$ cat src/rtl/mux_defs.v
// Mode encodings shared by the mux_rr design files.
`ifndef MUX_DEFS_V
`define MUX_DEFS_V
`define MUX_MODE_FIXED 1'b0
`define MUX_MODE_RR    1'b1
`endif

$ cat src/rtl/mux_rr_pkg.sv
// Helper functions for the round-robin output multiplexer.
package mux_rr_pkg;

  // Next round-robin start position after a grant at idx, wrapping at limit.
  function automatic int wrap_inc(input int idx, input int limit);
    return (idx + 1 >= limit) ? 0 : idx + 1;
  endfunction

endpackage

$ cat src/rtl/mux_rr_pick.sv
// Round-robin search: first valid channel at or after ptr, wrapping to 0.
module rr_pick #(
  parameter int CHANNELS = 4,
  parameter int SELW     = 2
) (
  input  logic [CHANNELS-1:0] valid,
  input  logic [SELW-1:0]     ptr,
  output logic [SELW-1:0]     grant,
  output logic                found
);

  localparam logic [SELW:0] CH = (SELW+1)'(CHANNELS);

  logic [SELW:0] idx;

  // Visit ptr, ptr+1, ... modulo CHANNELS; the first hit wins.
  always_comb begin
    grant = '0;
    found = 1'b0;
    idx   = '0;
    for (int k = 0; k < CHANNELS; k++) begin
      idx = {1'b0, ptr} + (SELW+1)'(k);
      if (idx >= CH) idx = idx - CH;
      if (!found && valid[idx[SELW-1:0]]) begin
        grant = idx[SELW-1:0];
        found = 1'b1;
      end
    end
  end

endmodule

$ cat src/rtl/mux_rr.sv
// Channel multiplexer with fixed-select or round-robin arbitration feeding a
// single registered output stage with valid/ready handshaking.
`include "mux_defs.v"

module mux_rr
  import mux_rr_pkg::*;
#(
  parameter int WIDTH    = 16,
  parameter int CHANNELS = 4,
  parameter int SELW     = 2
) (
  input  logic                      clk,
  input  logic                      reset,
  input  logic                      mode,
  input  logic [SELW-1:0]           sel,
  input  logic [CHANNELS*WIDTH-1:0] in_data,
  input  logic [CHANNELS-1:0]       in_valid,
  output logic [CHANNELS-1:0]       in_ready,
  output logic [WIDTH-1:0]          out_data,
  output logic [SELW-1:0]           out_chan,
  output logic                      out_valid,
  input  logic                      out_ready
);

  localparam logic [SELW:0] CH = (SELW+1)'(CHANNELS);

  logic [SELW-1:0] ptr;
  logic [SELW-1:0] rr_grant;
  logic            rr_found;
  logic [SELW-1:0] grant;
  logic            found;
  logic            ld;
  logic            take;

  rr_pick #(
    .CHANNELS(CHANNELS),
    .SELW    (SELW)
  ) u_pick (
    .valid(in_valid),
    .ptr  (ptr),
    .grant(rr_grant),
    .found(rr_found)
  );

  assign ld   = ~out_valid | out_ready;
  assign take = found & ld & ~reset;

  // Out-of-range selects never grant, so in_valid is only indexed when legal.
  always_comb begin
    grant = '0;
    found = 1'b0;
    if (mode == `MUX_MODE_RR) begin
      grant = rr_grant;
      found = rr_found;
    end else if ({1'b0, sel} < CH) begin
      grant = sel;
      found = in_valid[sel];
    end
  end

  always_comb begin
    in_ready = '0;
    if (take) in_ready[grant] = 1'b1;
  end

  always_ff @(posedge clk) begin
    if (reset) begin
      out_valid <= 1'b0;
      out_data  <= '0;
      out_chan  <= '0;
      ptr       <= '0;
    end else if (ld) begin
      if (found) begin
        out_data  <= in_data[int'(grant)*WIDTH +: WIDTH];
        out_chan  <= grant;
        out_valid <= 1'b1;
        if (mode == `MUX_MODE_RR) ptr <= SELW'(wrap_inc(int'(grant), CHANNELS));
      end else begin
        out_valid <= 1'b0;
      end
    end
  end

endmodule

$ cat config.mk
export PLATFORM = asap7
export DESIGN_NAME = mux_rr
export DESIGN_NICKNAME = d
export VERILOG_FILES = /design/src/rtl/mux_rr_pkg.sv /design/src/rtl/mux_rr_pick.sv /design/src/rtl/mux_rr.sv
export VERILOG_INCLUDE_DIRS = /design/src /design/src/rtl
export SDC_FILE = /design/constraint.sdc
export NUM_CORES = 1
export LEC_CHECK = 0
export ABC_AREA = 0
export BUFFER_PORTS_ARGS = -buffer_cell BUFx4_ASAP7_75t_R
export CAP_MARGIN = 10
export CELL_PAD_IN_SITES_DETAIL_PLACEMENT = 1
export CELL_PAD_IN_SITES_GLOBAL_PLACEMENT = 1
export CORE_ASPECT_RATIO = 1.25
export CORE_MARGIN = 0.5
export CORE_UTILIZATION = 35
export CORNER = TC
export DETAILED_ROUTE_END_ITERATION = 10
export GPL_TIMING_DRIVEN = 0
export HOLD_SLACK_MARGIN = 10.0
export PLACE_DENSITY_LB_ADDON = 0.25
export RECOVER_POWER = 50
export SYNTH_ARGS = -nofsm -noshare
export SYNTH_HDL_FRONTEND = slang
export SYNTH_SLANG_ARGS = --single-unit
$ cat constraint.sdc
# times in ps, capacitances in fF
create_clock -name clk -period 420 [get_ports clk]
set_input_delay 63 -clock clk [delete_from_list [all_inputs] [get_ports clk]]
set_output_delay 63 -clock clk [all_outputs]
set_load 2 [all_outputs]
Yosys cells after proc, flatten, opt, wreduce, memory -nomap -nowiden
Index checks and enable logic that the tools add are counted.
Cells by class
  multiplexer cells: 29
  add/sub/neg operators: 8
  shift operators: 1
  reductions and logical operators: 9
  $lt $le $gt $ge: 12
  bitwise gates (word level): 5
Operators by type and width (count)
  $shiftx A64 B7 Y16: 1
  $mux W2: 10
  $lt A2 B3 Y1 const B: 6
  $ge A3 B3 Y1 const B: 4
  $mux W1: 12
  $bmux W1 S2: 5
  $sub A2 B1 Y2 const B: 4
  $add A2 B1 Y3 const B: 2
  $add A2 B2 Y3 const B: 2
  $logic_and A1 B1 Y1: 4
  $mux W4: 1
  $ge A2 B3 Y1 const B: 1
  $logic_not A1 Y1: 3
  $reduce_and A3 Y1: 1
  $and A1 B1 Y1: 2
  $demux W1 S2: 1
  $ge A2 B1 Y1 const B: 1
  $not A1 Y1: 2
  $reduce_and A2 Y1: 1
  $or A1 B1 Y1: 1
Storage, ports and cells
  word-level logic and storage cells: 68
  bits in registers: 21
  output and inout bits: 23

Depth between registers and ports, before layout
Gate-level depths: netlist (run 1).
  depth after elaboration: 20
  gate-level depth with buffers: 10

Modules after synthesis
From an unflattened synthesis (run 1), not the netlist that was laid out.
Second synthesis, totals
  cell total of the unflattened synthesis: 221
  area, all modules: 23.984 um^2
Modules (own cells, without submodules)
  mux_rr: instances 1, sequential area each 6.124 um^2, area an instance 22.599 um^2, cells an instance 206
  rr_pick: instances 1, sequential area each 0.000 um^2, area an instance 1.385 um^2, cells an instance 15

Worst setup path after synthesis (run 1)
No wires, ideal clock.
  path type: register -> output
  from: register ptr[1]
  to: output port in_ready[0]
  buffers on the path: 3
  arrival time: 284.6 ps
  cell stages (with the launch flop): 9
  slack: 72.4 ps
  data required time: 357.0 ps
  cells stage by stage: DFFHQNx1 INVx1 AND4x1 AO221x1 BUFx3 AND3x1 BUFx3 BUFx4f AND3x1
On the way
  cells in the longest elaborated chain, start to end: 20
Ends and longest elaborated chain
  from (decl): line mux_rr.sv:27  | logic [SELW-1:0] ptr;
  from (signal assigned): line mux_rr.sv:77  | if (mode == `MUX_MODE_RR) ptr <= SELW'(wrap_inc(int'(grant), CHANNELS));
  parallel branches: the longest is 19 deep, another holds $add A2 B1 Y3
  $mux W4 *: line mux_rr.sv:63  | if (take) in_ready[grant] = 1'b1;
  to (decl): line mux_rr.sv:18  | output logic [CHANNELS-1:0] in_ready,
Every way passes the cells marked *. The select of a mux whose other input is x is not followed.

Worst setup path after layout (run 1)
  from: register ptr[0]
  to: output port in_ready[1]
The elaborated chain is that of the path after synthesis.

==> results of run 1 <==
[what timing repair did]
| action | CTS | global route |
|---|---|---|
| gates resized for setup | 0 | 3 |
| endpoints found under the setup margin | 4 | 2 |
| pin swaps | 2 | 0 |
| setup buffers | 3 | 0 |
[cell families after synthesis]
logic type / Yosys count
AND/OR/NAND/NOR: 112
buffers and inverters: 57
AO/OA/AOI/OAI: 55
flip-flops: 21
XOR/XNOR: 1
[tightest hold or removal path, stage by stage]
cell and delay (ps):
BUFx6f 16, AOI21x1 9, AND4x1 15
[synthesized netlist by cell type]
cell and count:
OR4x1 51, INVx1 27, AND4x1 26, DFFHQNx1 21, AOI21x1 19, OA31x2 18
BUFx2 14, BUFx3 8, OA211x2 8, AND4x2 7, NAND2x1 7, AND3x1 5
NOR2x1 5, OR3x1 5, OR2x2 4, BUFx4f 3, BUFx6f 3, AO21x1 2
AO221x1 2, OAI21x1 2, AND2x2 1, AO31x2 1, AOI211x1 1, AOI221x1 1
BUFx12f 1, INVx2 1, NAND2x2 1, OA21x2 1, XNOR2x2 1
[stage by stage]
stage	power, W	util (%)	instances	setup WS, ps
final	0.000237	50.2	421	9.76
after global routing	0.000245	50.2	421	0.141
after CTS	0.000237	50.2	421	3.89
after detailed placement	0.000202	49.5	415	23.0
after global placement	0.000202	49.5	415	24.7
after floorplan	0.000161	-	246	72.4
[worst max-delay path by stage]
stage / startpoint / endpoint / slack, ps
floorplan: ptr[1] / in_ready[0] / 72
global placement: in_valid[3] / in_ready[0] / 25
finish: ptr[0] / in_ready[1] / 10
detailed placement: in_valid[3] / in_ready[0] / 23
CTS: ptr[0] / in_ready[1] / 4
global route: ptr[0] / in_ready[1] / 0.1
[power breakdown]
group	internal [W]	total (W)	switching, W
registers	0.0000697	0.0000754	0.00000568
clock network	0.0000174	0.0000374	0.0000200
logic	0.0000684	0.000124	0.0000560
[metal layers]
metal  wire length, µm  up-vias
M1                   -     1145
M2                 312     1462
M3                 395      151
M4                  48       52
M5                  35        0
M6                   0        0
M7                   0        -
[cell type report]
cell class	count	area (µm²)	area share, %
Tap cell	76	2.22	5.24
Sequential cell	21	6.12	14.5
Multi-Input combinational cell	168	19.8	46.9
Clock buffer	4	0.423	1.00
Buffer	28	2.71	6.41
Inverter	28	1.22	2.90
Timing Repair Buffer	96	9.75	23.1
[state kept, by name, indices dropped and copies added, names as in the netlist]
register,count
out_valid,1
ptr,2
out_data,16
out_chan,2
==> metrics, run 1 <==
outcome finished, final reports clean; post-synthesis simple-gate area fraction 37.3%; Yosys top cell by area DFFHQNx1; HPWL after DPL 659 µm; pin count of the biggest net entering global routing 20; beginning of the worst hold path reset; flop-to-flop setup slack 100 ps; DIE AREA 105 µm²; overall routed net length 791 µm; most heavily used metal layer in global routing M2; initial standard-cell utilization of the core 35.6%; vias in the first global route 2771; P_leak 35.4 nW; via density per instance 6.67; DRC errors left 0; IR drop worst, VDD 1.26 mV; count of endpoints failing hold in the final timing report 0; residual antenna-violating net count after detailed routing 0; Die Span Y 11.3 µm; length in cells of the worst reg-to-reg path 9; worst min-delay path endpoint out_data[12]; synthesized-area fraction occupied by ao, oa, aoi and oai cells 28.4%; final period utilization 97.7%; startpoint kind of the worst setup timing path flip-flop; clock slew at reported path FFs 42 ps; remaining max-slew budget at the tightest pin 78.0%; final critical delay including setup and external delays 410 ps; final hold slack 33.8 ps; Worst path slowest cell DFFHQNx1; worst min-delay path category input pin to flip-flop; maximum fanout along the worst path 19; actual slew at the worst max-slew pin 70.4 ps; routing usage on M2 21.2%; root cell of the clock tree BUFx2; DRT iter0 DRCs 25; hold bufs inserted after CTS 0; clock net sink count 21; buffer depth of the longest clock path 2; final weighted congestion in routability-driven placement 0.537; max incr delay on CP 59 ps; total of flip-flops plus latches after synthesis 21; power density over cell area 5610 nW/µm²; CTS Buf Count 3; Cell Area, Synth 30.0 µm²; instance count along the most critical hold path 3; clock tree from TritonCTS done; critical-path cell list BUFx6f -> NAND2x2 -> AND4x1 -> AO221x1 -> BUFx3 -> AND3x1 -> BUFx6f -> AND3x1 -> BUFx4; syn avg cell area 0.122 µm²; capturing point of the worst reg2reg path out_data[9]; total of fill cells in the finished design 626; Synth Instances 246; setup TNS 0 ps; arrival time at the worst endpoint 347 ps; number of nets in the final layout 420; Final Max Tran Viols 0; total number of cells along the worst setup path 9; signed area change from the synthesized netlist to the final layout 41.1%; Die X 9.28 µm; RSZ-0062 raised after global routing false; area share of fa/ha/maj cells after synthesis 0%; std cell rows 38; IO buf count 93; GRT Overall Usage 9.29%; Yosys Warn Count 1; Peak Freq 2440 MHz; Area contributors post-synth DFFHQNx1, OR4x1, OA31x2; count of unique library cells instantiated by Yosys 29; GR Util M4 1.74%; most frequent cells in the layout BUFx4, OR4x1, INVx1, AND4x1, DFFHQNx1; worst setup skew after layout 1.43 ps; most frequent standard cell in the layout excluding fill and tap cells BUFx4; reported max-cap violation count 0; area of all placed cells without fillers 42.3 µm²; detailed-routing iteration count for the pre-antenna-repair pass 4; category of the worst setup path capture point primary output; post-synthesis net count 320; required time of the critical path 357 ps; total inserted antenna cells 0; global routing usage on M3 19.5%; post-detailed-route wirelength per cell 1.88 µm; sequential-to-total area share from yosys stat 20.4%; fraction of post-synthesis cell area in the top cell type by area 20.4%; worst reg2reg startpoint ptr[0]; number of setup violations in the final report 0; share of post-route cells with drive strength above 1 49.3%; main combinational cell family by area after synthesis simple AND/OR/NAND/NOR gates; core footprint 84.2 µm²; number of levels the H-tree was split into 1; category of cells accounting for the largest share of critical-path delay simple AND/OR/NAND/NOR gates; wire length of the first global-routing pass 1260 µm; Setup CP Type flip-flop to primary output; I/O pins 97; count of vias placed by the detailed router 2810; placement-stage cell area 41.7 µm²; gr ovfl total 0; XOR/XNOR share of the synthesized area 0.535%; count of buffering cells on the critical path with inverters included 4; Clk Latency, worst-skew pair 48 ps
(Power assumes the default switching activity.)
==> run 2: changes to the inputs <==
==> constraint.sdc (replaced) <==
# times in ps, capacitances in fF
create_clock -name clk -period 440 [get_ports clk]
set_input_delay 88 -clock clk [delete_from_list [all_inputs] [get_ports clk]]
set_output_delay 88 -clock clk [all_outputs]
set_load 2 [all_outputs]
==> metrics, run 2 (synthesis results as in run 1) <==
Die Span Y 11.3 µm (unchanged); remaining max-slew budget at the tightest pin 78.1% (was 78.0%); Placement Setup Slack -6.96 ps (was 23.0 ps); std cell rows 38 (unchanged); via density per instance 6.66 (was 6.67); Clk Latency, worst-skew pair 47 ps (was 48 ps); signed area change from the synthesized netlist to the final layout 42.8% (was 41.1%); clock tree from TritonCTS done (unchanged); Die X 9.28 µm (unchanged); HPWL after DPL 659 µm (unchanged); power density over cell area 5330 nW/µm² (was 5610 nW/µm²); gr ovfl total 0 (unchanged); RSZ-0062 raised after global routing false (unchanged); Final Worst Setup Slack 15.9 ps (was 9.76 ps); arrival time at the worst endpoint 336 ps (was 347 ps); P_leak 36.3 nW (was 35.4 nW); DRT iter0 DRCs 31 (was 25); pin count of the biggest net entering global routing 20 (unchanged); actual slew at the worst max-slew pin 70.1 ps (was 70.4 ps); wire length of the first global-routing pass 1270 µm (was 1260 µm); total inserted antenna cells 0 (unchanged); DIE AREA 105 µm² (unchanged); initial standard-cell utilization of the core 35.6% (unchanged); worst setup skew after layout 1.41 ps (was 1.43 ps); count of vias placed by the detailed router 2837 (was 2810); DRC errors left 0 (unchanged); root cell of the clock tree BUFx2 (unchanged); Final Max Tran Viols 0 (unchanged); IR drop worst, VDD 1.20 mV (was 1.26 mV); startpoint kind of the worst setup timing path flip-flop (unchanged); final hold slack 59.3 ps (was 33.8 ps); maximum fanout along the worst path 10 (was 19); I/O pins 97 (unchanged); residual antenna-violating net count after detailed routing 0 (unchanged); share of post-route cells with drive strength above 1 50.3% (was 49.3%); Peak Freq 2360 MHz; vias in the first global route 2768 (was 2771); most frequent standard cell in the layout excluding fill and tap cells BUFx4 (unchanged); most frequent cells in the layout BUFx4, OR4x1, INVx1, AND4x1, DFFHQNx1 (unchanged); detailed-routing iteration count for the pre-antenna-repair pass 4 (unchanged); outcome finished, final reports clean (unchanged); reported max-cap violation count 0 (unchanged); clock net sink count 21 (unchanged); worst min-delay path category input pin to flip-flop (unchanged); number of placed instances, taps included 415 (unchanged); CTS Buf Count 3 (unchanged); area of all placed cells without fillers 42.8 µm² (was 42.3 µm²); category of the worst setup path capture point primary output (unchanged); non-filler instance count after layout 426 (was 421); IO buf count 93 (unchanged); post-detailed-route wirelength per cell 1.89 µm (was 1.88 µm); final period utilization 96.4%; GRT Overall Usage 9.36% (was 9.29%); most flop-heavy register out_data (unchanged); overall routed net length 804 µm (was 791 µm); placement-stage cell area 41.7 µm² (unchanged); top flop regs out_data x16, out_chan x2, ptr x2 (unchanged); hold bufs inserted after CTS 0 (unchanged); buffer depth of the longest clock path 2 (unchanged); final weighted congestion in routability-driven placement 0.537 (unchanged); Final Util 50.8% (was 50.2%); number of setup violations in the final report 0 (unchanged); required time of the critical path 352 ps (was 357 ps); final critical delay including setup and external delays 424 ps; Setup CP Type flip-flop to primary output (unchanged); number of nets in the final layout 425 (was 420); clock slew at reported path FFs 41 ps (was 42 ps); Largest register FFs 16 (unchanged); core footprint 84.2 µm² (unchanged); count of endpoints failing hold in the final timing report 0 (unchanged); number of levels the H-tree was split into 1 (unchanged)
[run 2: final cells by class]
class | instances | area, µm²
fill | 624 | 41.4
sequential | 21 | 6.12
timing repair buffer | 102 | 10.3
inverter | 28 | 1.22
multi-input combinational | 168 | 19.9
buffer | 27 | 2.64
tap | 76 | 2.22
clock buffer | 4 | 0.423
[run 2: metrics by stage]
stage	TNS (ps)	total power (W)
after global routing	0	0.000236
after floorplan	0	0.000154
after CTS	0	0.000227
after detailed placement	-14.0	0.000193
after global placement	-10.3	0.000192
final	0	0.000228
[run 2: worst max-delay path: stages, from the launching register on]
cell	delay, ps
DFFHQNx1	59
BUFx6f	26
NAND2x2	15
AND4x1	36
AO221x1	24
BUFx3	23
AND3x1	29
BUFx6f	21
AND3x1	24
BUFx4	25
[run 2: layer usage]
metal,vias to the layer above,wire length (µm),share of wire (%),track usage (%)
M7,-,0,0,0
M6,0,0,0,0
M5,0,34,4.2,2.38
M4,51,53,6.6,1.74
M3,158,401,50,19.7
M2,1473,314,39,21.3
M1,1155,-,-,-
[run 2: timing repair]
action	CTS	global route
pin swaps	2	0
resized for setup	2	2
setup buffers	3	6
endpoints found under the setup margin	4	4
[run 2: report_power, final]
part	internal, W	leakage [nW]	total [W]	switching, W
Clock	0.0000166	0.512	0.0000353	0.0000188
Sequential	0.0000666	4.78	0.0000720	0.00000546
Combinational	0.0000667	31.0	0.000121	0.0000542
Total	0.000150	36.3	0.000228	0.0000785
[run 2: worst paths after layout]
check / cells after the start / slack, ps / end / from
worst min register to register: 2 / 65 / out_data[14] / out_data[14]
worst min-delay path: 3 / 59 / out_data[12] / reset
worst max-delay path: 9 / 16 / in_ready[1] / ptr[0]
worst max register to register: 10 / 109 / ptr[1] / ptr[0]
==> run 3: changes to the inputs <==
==> constraint.sdc (replaced) <==
# times in ps, capacitances in fF
create_clock -name clk -period 500 [get_ports clk]
set_input_delay 100 -clock clk [delete_from_list [all_inputs] [get_ports clk]]
set_output_delay 100 -clock clk [all_outputs]
set_load 2 [all_outputs]
==> metrics, run 3 (synthesis results as in run 1) <==
outcome finished, final reports clean (unchanged); Overall Power 0.000199 W (was 0.000228 W); Clk Latency, worst-skew pair 48 ps (was 47 ps); max incr delay on CP 80 ps (was 59 ps); most frequent standard cell in the layout excluding fill and tap cells BUFx4 (unchanged); hold bufs inserted after CTS 0 (unchanged); wire length of the first global-routing pass 1250 µm (was 1270 µm); RSZ-0062 raised after global routing false (unchanged); Psw 0.0000685 W (was 0.0000785 W); Setup CP Type flip-flop to primary output (unchanged); length in cells of the worst reg-to-reg path 9 (was 10); wire length the detailed router placed on M2 322 µm (was 314 µm); required time of the critical path 400 ps (was 352 ps); number of nets in the final layout 418 (was 425); overall routed net length 785 µm (was 804 µm); core footprint 84.2 µm² (unchanged); count of vias placed by the detailed router 2750 (was 2837); power density over cell area 4720 nW/µm² (was 5330 nW/µm²); DRT iter0 DRCs 39 (was 31); relative contribution of the clock network to total power 15.7% (was 15.5%); GRT Overall Usage 9.19% (was 9.36%); gr ovfl total 0 (unchanged); post-detailed-route wirelength per cell 1.87 µm (was 1.89 µm); instance count along the most critical hold path 2 (was 3); via density per instance 6.56 (was 6.66); Final Max Tran Viols 0 (unchanged); switching share of power 34.5% (was 34.4%); share of post-route cells with drive strength above 1 49.3% (was 50.3%); Die Span Y 11.3 µm (unchanged); vias in the first global route 2776 (was 2768); Largest register FFs 16 (unchanged); critical-path cell list INVx1 -> AND4x1 -> AO221x1 -> BUFx3 -> AND3x1 -> BUFx3 -> BUFx4f -> AND3x1 -> BUFx4 (was BUFx6f -> NAND2x2 -> AND4x1 -> AO221x1 -> BUFx3 -> AND3x1 -> BUFx6f -> AND3x1 -> BUFx4); pin count of the biggest net entering global routing 13 (was 20); DRC errors left 0 (unchanged); relative contribution of sequential cells to total power 32.1% (was 31.6%); post-CTS setup-driven buffer insertion count 0 (was 3); DIE AREA 105 µm² (unchanged); remaining max-slew budget at the tightest pin 67.7% (was 78.1%); Routed M4 length 41 µm (was 53 µm); worst setup skew after layout 1.42 ps (was 1.41 ps); most frequent cells in the layout BUFx4, OR4x1, INVx1, AND4x1, DFFHQNx1 (unchanged); clock tree from TritonCTS done (unchanged); std cell rows 38 (unchanged); residual antenna-violating net count after detailed routing 0 (unchanged); total inserted antenna cells 0 (unchanged); Die X 9.28 µm (unchanged); IR drop worst, VDD 1.05 mV (was 1.20 mV); actual slew at the worst max-slew pin 103 ps (was 70.1 ps); share of power burned in combinational logic 52.2% (was 53.0%); detailed-routing iteration count for the pre-antenna-repair pass 4 (unchanged); reported max-cap violation count 0 (unchanged); I/O pins 97 (unchanged); initial standard-cell utilization of the core 35.6% (unchanged); final hold slack 65.2 ps (was 59.3 ps); maximum fanout along the worst path 10 (unchanged); HPWL after DPL 659 µm (unchanged); cell-internal power 0.000130 W (was 0.000150 W); final weighted congestion in routability-driven placement 0.537 (unchanged); number of placed instances, taps included 415 (unchanged); category of the worst setup path capture point primary output (unchanged); setup TNS 0 ps (unchanged); startpoint kind of the worst setup timing path flip-flop (unchanged); Detail Route M3 WL 384 µm (was 401 µm); most flop-heavy register out_data (unchanged); arrival time at the worst endpoint 385 ps (was 336 ps); number of levels the H-tree was split into 1 (unchanged); area of the multi-input gates 19.8 µm² (was 19.9 µm²); root cell of the clock tree BUFx2 (unchanged); buffer depth of the longest clock path 2 (unchanged); total of fill cells in the finished design 622 (was 624); Final Util 50.0% (was 50.8%); final period utilization 97.0%; FF+latch area 6.14 µm² (was 6.12 µm²); Peak Freq 2060 MHz; clock net sink count 21 (unchanged); CTS Buf Count 3 (unchanged); count of endpoints failing hold in the final timing report 0 (unchanged); final critical delay including setup and external delays 485 ps; number of setup violations in the final report 0 (unchanged); top flop regs out_data x16, out_chan x2, ptr x2 (unchanged); worst min-delay path category flip-flop to flip-flop (was input pin to flip-flop); clock slew at reported path FFs 37 ps (was 41 ps); IO buf count 93 (unchanged); signed area change from the synthesized netlist to the final layout 40.5% (was 42.8%); P_leak 35.1 nW (was 36.3 nW); Worst path slowest cell DFFHQNx2 (was DFFHQNx1); non-filler instance count after layout 419 (was 426)
-- run 3: layout make-up --
cell class              count  share of cell area, %
flip-flops and latches     21                   14.6
plain buffers              29                   6.58
clock buffers               4                   1.00
repair buffers             93                   22.5
well taps                  76                   5.26
inverters                  28                   2.91
multi-input cells         168                   47.1
-- run 3: critical path: cells and delay by family (launching register included) --
kind	cells	cell delay [ps]
buffers and inverters	5	138
DFF	1	80
AOI/OAI and AO/OA	1	23
and+or+nand+nor	3	92
-- run 3: timing repair --
action                     CTS  global route
hold endpoints to repair     0             0
setup endpoints to repair    0             2
gates resized for setup      0             1
-- run 3: worst paths after layout --
path / startpoint / endpoint / slack [ps]
max: ptr[1] / in_ready[1] / 15
min: out_data[14] / out_data[14] / 65
max reg2reg: ptr[1] / out_data[9] / 153
min reg2reg: out_data[14] / out_data[14] / 65
-- run 3: routing by layer --
metal  share of wire, %  global-route usage [%]  vias to the layer above
M2                   41                    20.7                     1418
M1                    -                       -                     1141
M4                  5.2                    1.74                       52
M3                   49                    19.5                      139
M5                  4.5                    2.38                        0
M7                    0                       0                        -
M6                    0                       0                        0
-- run 3: per-stage QoR --
step	area, µm²	setup slack [ps]
3_3_place_gp	41.7	30.7
5_1_grt	42.1	1.40
3_5_place_dp	41.7	29.0
4_1_cts	42.1	13.2
2_1_floorplan	30.0	80.5
6_report	42.1	14.9
-- run 3: power by group through the flow --
stage                     Combinational, W  Clock (W)  Sequential, W
after detailed placement          0.000104          0      0.0000660
after CTS                         0.000104  0.0000310      0.0000638
after global routing              0.000108  0.0000322      0.0000642
after floorplan                  0.0000698          0      0.0000653
final                             0.000104  0.0000313      0.0000638
after global placement            0.000103          0      0.0000659
